<file path="config.mk">
export PLATFORM = asap7
export DESIGN_NAME = pipe_stage_reg
export DESIGN_NICKNAME = d
export VERILOG_FILES = /design/src/rtl/pipe_pkg.sv /design/src/rtl/pipe_stage_ctrl.sv /design/src/rtl/pipe_stage_reg.sv
export SDC_FILE = /design/constraint.sdc
export NUM_CORES = 1
export LEC_CHECK = 0
export BUFFER_PORTS_ARGS = -buffer_cell BUFx2_ASAP7_75t_R
export CAP_MARGIN = 10
export CORE_ASPECT_RATIO = 1.5
export CORE_MARGIN = 1.2
export CORE_UTILIZATION = 60
export CORNER = TC
export CTS_CLUSTER_DIAMETER = 5
export DETAILED_ROUTE_END_ITERATION = 8
export HOLD_SLACK_MARGIN = 12.0
export MAX_ROUTING_LAYER = M5
export PLACE_DENSITY = 0.86
export SYNTH_ARGS = -nofsm -noshare
export SYNTH_HDL_FRONTEND = slang
export SYNTH_SLANG_ARGS = --single-unit
</file>
<file path="constraint.sdc">
# times in ps, capacitances in fF
create_clock -name clk_i -period 670 [get_ports clk_i]
set_clock_uncertainty 15 [all_clocks]
set_input_delay 134 -clock clk_i [delete_from_list [all_inputs] [get_ports clk_i]]
set_output_delay 134 -clock clk_i [all_outputs]
set_load 1 [all_outputs]
</file>
<file path="src/rtl/pipe_pkg.sv">
// Shared pipeline-stage types: handshake FSM states, occupancy width, per-stage payload layouts.
// Stages pack these structs into a PAYLOAD_W vector and cast back on the far side.
package pipe_pkg;

  localparam int OCC_W = 2;

  typedef enum logic [1:0] {
    EMPTY = 2'd0,
    BUSY  = 2'd1,
    FULL  = 2'd2
  } stage_state_t;

  typedef struct packed {
    logic [31:0] pc;
    logic [31:0] instr;
  } if_id_payload_t;

  typedef struct packed {
    logic [31:0] pc;
    logic [31:0] rs1_val;
    logic [31:0] rs2_val;
    logic [31:0] imm;
    logic [4:0]  rd;
    logic [3:0]  alu_op;
    logic        mem_rd;
    logic        mem_wr;
    logic        reg_wr;
  } id_ex_payload_t;

  typedef struct packed {
    logic [31:0] alu_res;
    logic [31:0] store_val;
    logic [4:0]  rd;
    logic        mem_rd;
    logic        mem_wr;
    logic        reg_wr;
  } ex_mem_payload_t;

  typedef struct packed {
    logic [31:0] wb_val;
    logic [4:0]  rd;
    logic        reg_wr;
  } mem_wb_payload_t;

  // The encoding of stage_state_t is chosen so the state is the entry count.
  function automatic logic [OCC_W-1:0] occ_of(stage_state_t s);
    return OCC_W'(s);
  endfunction

endpackage

</file>
<file path="src/rtl/pipe_stage_ctrl.sv">
// Handshake FSM for one pipeline stage: ready, valid, occupancy and main/skid load enables.
// Valid is registered (1-cycle latency); with SKID_EN ready is registered and a 2nd entry absorbs stalls.
import pipe_pkg::*;

module pipe_stage_ctrl #(
  parameter bit SKID_EN = 1'b1
) (
  input  logic             clk_i,
  input  logic             rst_i,
  input  logic             flush_i,
  input  logic             in_valid_i,
  input  logic             out_ready_i,
  output logic             in_ready_o,
  output logic             out_valid_o,
  output logic [OCC_W-1:0] occupancy_o,
  output logic             main_ld_o,
  output logic             main_from_skid_o,
  output logic             skid_ld_o
);

  stage_state_t state_q, state_d;
  logic         in_ready_q, in_ready_d;
  logic         in_ready, out_valid, in_xfer, out_xfer;

  assign out_valid = (state_q != EMPTY);
  assign in_ready  = SKID_EN ? in_ready_q : (~out_valid | out_ready_i);
  assign in_xfer   = in_valid_i & in_ready;
  assign out_xfer  = out_valid & out_ready_i;

  always_comb begin
    state_d          = state_q;
    main_ld_o        = 1'b0;
    main_from_skid_o = 1'b0;
    skid_ld_o        = 1'b0;
    if (rst_i || flush_i) begin
      state_d = EMPTY;
    end else begin
      case (state_q)
        EMPTY: begin
          if (in_xfer) begin
            state_d   = BUSY;
            main_ld_o = 1'b1;
          end
        end
        BUSY: begin
          if (in_xfer && out_xfer) begin
            main_ld_o = 1'b1;
          end else if (in_xfer && SKID_EN) begin
            state_d   = FULL;
            skid_ld_o = 1'b1;
          end else if (out_xfer) begin
            state_d = EMPTY;
          end
        end
        FULL: begin
          if (out_xfer) begin
            state_d          = BUSY;
            main_ld_o        = 1'b1;
            main_from_skid_o = 1'b1;
          end
        end
        default: state_d = EMPTY;
      endcase
    end
    in_ready_d = (state_d != FULL);
  end

  always_ff @(posedge clk_i) begin
    if (rst_i) begin
      state_q    <= EMPTY;
      in_ready_q <= 1'b1;
    end else begin
      state_q    <= state_d;
      in_ready_q <= in_ready_d;
    end
  end

  assign in_ready_o  = in_ready;
  assign out_valid_o = out_valid;
  assign occupancy_o = occ_of(state_q);

endmodule

</file>
<file path="src/rtl/pipe_stage_reg.sv">
// Pipeline stage register with valid/ready, optional skid entry and synchronous flush.
// 1-cycle latency, full throughput; output payload frozen while stalled, ready drops only when both entries held.
import pipe_pkg::*;

module pipe_stage_reg #(
  parameter int PAYLOAD_W      = 32,
  parameter bit SKID_EN        = 1'b1,
  parameter bit CLEAR_ON_FLUSH = 1'b0
) (
  input  logic                 clk_i,
  input  logic                 rst_i,
  input  logic                 flush_i,
  input  logic                 in_valid_i,
  output logic                 in_ready_o,
  input  logic [PAYLOAD_W-1:0] in_data_i,
  output logic                 out_valid_o,
  input  logic                 out_ready_i,
  output logic [PAYLOAD_W-1:0] out_data_o,
  output logic [OCC_W-1:0]     occupancy_o
);

  logic [PAYLOAD_W-1:0] main_q, main_d;
  logic [PAYLOAD_W-1:0] skid_q, skid_d;
  logic                 main_ld, main_from_skid, skid_ld;

  pipe_stage_ctrl #(
    .SKID_EN(SKID_EN)
  ) u_ctrl (
    .clk_i           (clk_i),
    .rst_i           (rst_i),
    .flush_i         (flush_i),
    .in_valid_i      (in_valid_i),
    .out_ready_i     (out_ready_i),
    .in_ready_o      (in_ready_o),
    .out_valid_o     (out_valid_o),
    .occupancy_o     (occupancy_o),
    .main_ld_o       (main_ld),
    .main_from_skid_o(main_from_skid),
    .skid_ld_o       (skid_ld)
  );

  always_comb begin
    main_d = main_q;
    skid_d = skid_q;
    if (rst_i) begin
      main_d = '0;
      skid_d = '0;
    end else if (flush_i) begin
      // Holding stale payload on flush saves mux toggles; clearing aids debug visibility.
      if (CLEAR_ON_FLUSH) begin
        main_d = '0;
        skid_d = '0;
      end
    end else begin
      if (main_ld) main_d = main_from_skid ? skid_q : in_data_i;
      if (skid_ld) skid_d = in_data_i;
    end
  end

  always_ff @(posedge clk_i) begin
    if (rst_i) begin
      main_q <= '0;
      skid_q <= '0;
    end else begin
      main_q <= main_d;
      skid_q <= skid_d;
    end
  end

  assign out_data_o = main_q;

endmodule
</file>
==> results.cfg, run 1 <==
[sta]
hold_viol = 0
finalCriticalPeriod_ps = 464
tns_ps = 0
finalSetupViolations = 0
tightest_slew_ps = 235
period_share_pct = 69.3
slew_headroom_pct = 26.5
rsz0062_at_grt = no
slew_violations = 0
fmax_mhz = 2150
finalWorstSetupSlack_ps = 206

[cts]
htree_levels = 3
cts_root_buf = BUFx4
cts_resized = 0
clk_pin_slew_ps = 21
clkLatencyLatePin_ps = 61
ctsLongestPathBuffers = 2
cts_setup_buffers = 0
cts_sinks = 67
cts_hold_buf = 0
tritoncts = done
cts_buffers = 9

[route]
ant_nets = 0
routed_via_density = 6.76
wl_um = 905
vias = 3511
drt_iter0_markers = 72
wl_per_cell_um = 1.74
wl_m2_um = 335
drcViolationCount = 0
routed-wl-m3_um = 456
dr.pass1.iters = 3
dr_wl_m4_um = 69

[layout]
n_antenna_cell = 0
area_growth_pct = 12.0
instances_no_fill = 519
final_layout_size_suffix_gt1_share_pct = 36.9
fin_util_pct = 69.2
fin_nets = 471

[global_routing]
grt_use_m2_pct = 18.0
grt_remaining_overflow = 0
grt_usage_pct = 11.2
use_m3_pct = 17.7
busiest_layer = M2
grt_max_degree = 65
grt_pass1_vias = 3433
grt_pass1_wl_um = 1500
gr-usage-m4_pct = 2.74

[placed_design]
dp_hpwl_um = 585
post-place-ws_ps = 156
place_inst = 503
port-buffer-count = 72
place_congestion = 0.532

[power]
power.total_mw = 0.231
ir_drop_v = 0.00122
power_density_nw_per_um2 = 4280
leakage_nw = 47.9

[die]
die_area_um2 = 130
core_area_um2 = 78.1
die_h_um = 13.4
ios = 73
std_cell_rows = 40
die_w_um = 9.72
initial_core_util_pct = 61.7

[job]
cap_violations = 0

[synth]
synthDistinctLibCells = 21
syn_nets = 423
yosys_register_bits = 67
synth_cells = 386
ys_seq_area_share_pct = 40.5
avgSynthCellArea_um2 = 0.125
netlist_area_um2 = 48.2
ys_warn_count = 1

[setup_path]
crit_fanout = 36
startpoint_type = input port
cp.required_ps = 698
critPathCaptureType = register
cp.arrival_ps = 492
path_class = input port to register

[min_path]
holdCritPathClass = register to register

[run_status]
status = complete, no violations
-- sequential cells by signal (all words and copies together), names as in the netlist --
name	flops
u_ctrl.in_ready_o	1
skid_q	32
out_data_o	32
u_ctrl.occupancy_o	2
-- logic make-up after synthesis --
| kind of cell | Yosys count | share of synthesized area (%) |
|---|---|---|
| compound gates | 101 | 23.3 |
| buf+inv | 108 | 13.9 |
| xor+xnor | 1 | 0.332 |
| simple gates | 109 | 21.9 |
| flops | 67 | 40.5 |
-- placed cells by master, fill, tap and decap left out --
master,synthesis,final
OAI21x1,32,32
AO21x1,2,2
XNOR2x2,1,1
BUFx4f,0,3
INVx2,1,1
INVx3,0,1
BUFx2,25,75
BUFx4,0,9
OR4x1,64,64
OA211x2,33,33
NAND2x1,36,36
INVx1,68,68
NOR2x2,1,1
AND4x1,2,2
OR5x1,1,1
OA21x2,33,33
BUFx3,9,4
OR2x2,1,1
OR3x1,2,2
DFFHQNx1,67,67
NOR2x1,2,2
AOI21x1,1,1
-- worst max-delay path, cell delays in order --
cell and delay [ps]:
BUFx2 56, NOR2x1 30, AND4x1 99, NOR2x2 126
OAI21x1 35
-- power by group --
group          internal, mW  total [mW]  switching, mW
registers             0.123       0.126        0.00247
clock network        0.0371      0.0769         0.0398
logic                0.0133      0.0285         0.0152
total                 0.174       0.231         0.0574
-- final cells by class --
type                            instances  area, µm²
Sequential cell                        67       19.5
Clock buffer                           15       1.49
Tap cell                               80       2.33
Multi-Input combinational cell        211       22.0
Fill cell                             429       24.1
Inverter                               69       3.03
Timing Repair Buffer                   76       5.60
Clock inverter                          1     0.0729
-- through the flow --
step,area (µm²),hold slack (ps)
finish,54.0,47.7
global route,54.0,51.1
CTS,54.0,48.0
detailed placement,52.5,48.0
global placement,52.5,47.5
floorplan,48.2,46.6
-- Yosys cell counts --
| library cell | instances | area, µm² |
|---|---|---|
| OR5x1 | 1 | 0.117 |
| DFFHQNx1 | 67 | 19.5 |
| BUFx2 | 25 | 1.82 |
| NOR2x1 | 2 | 0.175 |
| INVx1 | 68 | 2.97 |
| NOR2x2 | 1 | 0.146 |
| NAND2x1 | 36 | 3.15 |
| OA211x2 | 33 | 3.85 |
| INVx2 | 1 | 0.0583 |
| OR3x1 | 2 | 0.175 |
| BUFx12f | 3 | 0.787 |
| AOI21x1 | 1 | 0.117 |
| AO21x1 | 2 | 0.175 |
| XNOR2x2 | 1 | 0.160 |
| OAI21x1 | 32 | 3.73 |
| AND4x1 | 2 | 0.204 |
| BUFx6f | 2 | 0.292 |
| BUFx3 | 9 | 0.787 |
| OR2x2 | 1 | 0.0875 |
| OA21x2 | 33 | 3.37 |
| OR4x1 | 64 | 6.53 |
-- per-layer routing --
metal / part of all wire [%] / vias to the layer above
M4: 7.6 / 50
M6: 0 / 0
M1: - / 1420
M3: 50 / 208
M5: 4.9 / 0
M7: 0 / -
M2: 37 / 1833
-- final timing paths --
| path | startpoint | endpoint | slack (ps) | cells past startpoint |
|---|---|---|---|---|
| worst min-delay path | out_data_o[9] | out_data_o[9] | 48 | 2 |
| worst min register to register | out_data_o[9] | out_data_o[9] | 48 | 2 |
| worst max-delay path | rst_i | out_data_o[23] | 206 | 5 |
| worst max register to register | u_ctrl.occupancy_o[0] | out_data_o[23] | 273 | 3 |
No activity file was read; power rests on OpenSTA's default activity.
==> inputs of run 2 (changes only) <==
Settings changed: CORE_UTILIZATION 60 to 51, PLACE_DENSITY 0.86 to 0.78.
Clock period 670 ps to 389 ps, I/O delays scaled along.
==> results.cfg, run 2 (same netlist as run 1, synthesis figures left out) <==
[setup_path]
slowest_delay_ps = 77
cpMaxStageDelayCell = BUFx3
critPathCaptureType = register
startpoint_type = register
rrSetupSlack_ps = 81
crit_fanout = 64
path_cells = INVx2 > AND4x1 > BUFx3 > OA21x2 > OAI21x1
cp.arrival_ps = 350
path_class = register to register
cp.required_ps = 431

[run_status]
status = complete, no violations

[cts]
htree_levels = 3
cts_buffers = 9
ctsLongestPathBuffers = 2
clk_pin_slew_ps = 22
cts_setup_buffers = 0
cts_sinks = 67
cts_resized = 0
tritoncts = done
clkLatencyLatePin_ps = 61
cts_root_buf = BUFx4
cts_hold_buf = 0

[sta]
fmax_mhz = 3250
period_share_pct = 79.2
finalSetupViolations = 0
hold_viol = 0
tns_ps = 0
finalCriticalPeriod_ps = 308
tightest_slew_ps = 152
rsz0062_at_grt = no
slew_headroom_pct = 52.6
slew_violations = 0

[power]
combinationalPowerShare_pct = 12.5
power_density_nw_per_um2 = 7330
leakage_nw = 49.3
internal_power_mw = 0.304
p_sw_share_pct = 24.6
power.share.sequential_pct = 53.7
clock_power_share_pct = 33.8
ir_drop_v = 0.00224
switching_power_mw = 0.0991

[layout]
layout_commonest_cell = BUFx2
final_layout_size_suffix_gt1_share_pct = 37.8
fin_area_um2 = 55.0
n_antenna_cell = 0
seqCellArea_um2 = 19.5
multi_input_area_um2 = 22.0
area_growth_pct = 13.9
fin_nets = 477
mostFrequentLayoutCells = BUFx2 (76), INVx1 (68), DFFHQNx1 (67)
fillers = 513

[global_routing]
grt_max_degree = 65
grt_pass1_wl_um = 1530
grt_usage_pct = 10.1
grt_remaining_overflow = 0
grt_pass1_vias = 3381

[min_path]
holdCritPathClass = input port to register

[route]
drcViolationCount = 0
drt_iter0_markers = 59
routed_via_density = 6.57
wl_m2_um = 360
ant_nets = 0
routed-wl-m3_um = 465
wl_um = 937
vias = 3489
dr_wl_m4_um = 61
top_layer = M5
dr.pass1.iters = 4
wl_per_cell_um = 1.76

[placed_design]
place_congestion = 0.564
dp_hpwl_um = 619
port-buffer-count = 72
placed_area_um2 = 53.4

[die]
core_area_um2 = 91.5
ios = 73
initial_core_util_pct = 52.7
std_cell_rows = 43
die_h_um = 14.3
die_w_um = 10.3
die_area_um2 = 148

[job]
cap_violations = 0
[run 2: changes by cell type in the layout (fill, tap and decap cells not counted)]
cell,change
BUFx10,+1
BUFx2,+1
BUFx3,+3
BUFx4f,-2
BUFx6f,+3
[run 2: layer usage]
| layer | GRT usage, % | vias up |
|---|---|---|
| M6 | - | 0 |
| M2 | 16.3 | 1828 |
| M7 | - | - |
| M4 | 2.31 | 51 |
| M1 | - | 1432 |
| M3 | 15.6 | 178 |
| M5 | 3.70 | 0 |
[run 2: final timing paths]
kind	from	endpoint	depth (start not counted)
setup / recovery	u_ctrl.occupancy_o[1]	out_data_o[21]	5
hold / removal	in_data_i[27]	skid_q[27]	2
setup reg to reg	u_ctrl.occupancy_o[1]	out_data_o[21]	5
hold reg to reg	out_data_o[16]	out_data_o[16]	2
[run 2: metrics by stage]
stage                     hold WS [ps]  total power, mW  worst slack [ps]  utilization, %  instances
after floorplan                   46.6            0.259              85.9               -        386
after global placement            47.7            0.275              50.6            58.3        515
after detailed placement          48.0            0.276              45.5            58.3        515
after CTS                         31.4            0.404              85.1            60.1        531
after global routing              28.2            0.414              73.7            60.1        531
final                             32.4            0.403              81.0            60.1        531
[run 2: final cells by class]
class                           count  share of cell area, %
Inverter                           69                   5.52
Multi-Input combinational cell    211                   40.0
Sequential cell                    67                   35.5
Clock buffer                       15                   2.79
Clock inverter                      1                  0.133
Timing Repair Buffer               82                   11.5
Tap cell                           86                   4.56
[run 2: critical path, delay by kind of cell, from the launching register on]
family	cells	cell delay, ps
DFF	1	72
AOI/OAI and AO/OA	2	57
buffers and inverters	2	103
and+or+nand+nor	1	43
[run 2: power by group through the flow]
stage	clock network, mW	logic, mW	registers, mW
3_3_place_gp	0	0.0502	0.225
6_report	0.136	0.0505	0.217
2_1_floorplan	0	0.0352	0.224
5_1_grt	0.144	0.0533	0.217
3_5_place_dp	0	0.0507	0.225
4_1_cts	0.137	0.0508	0.217
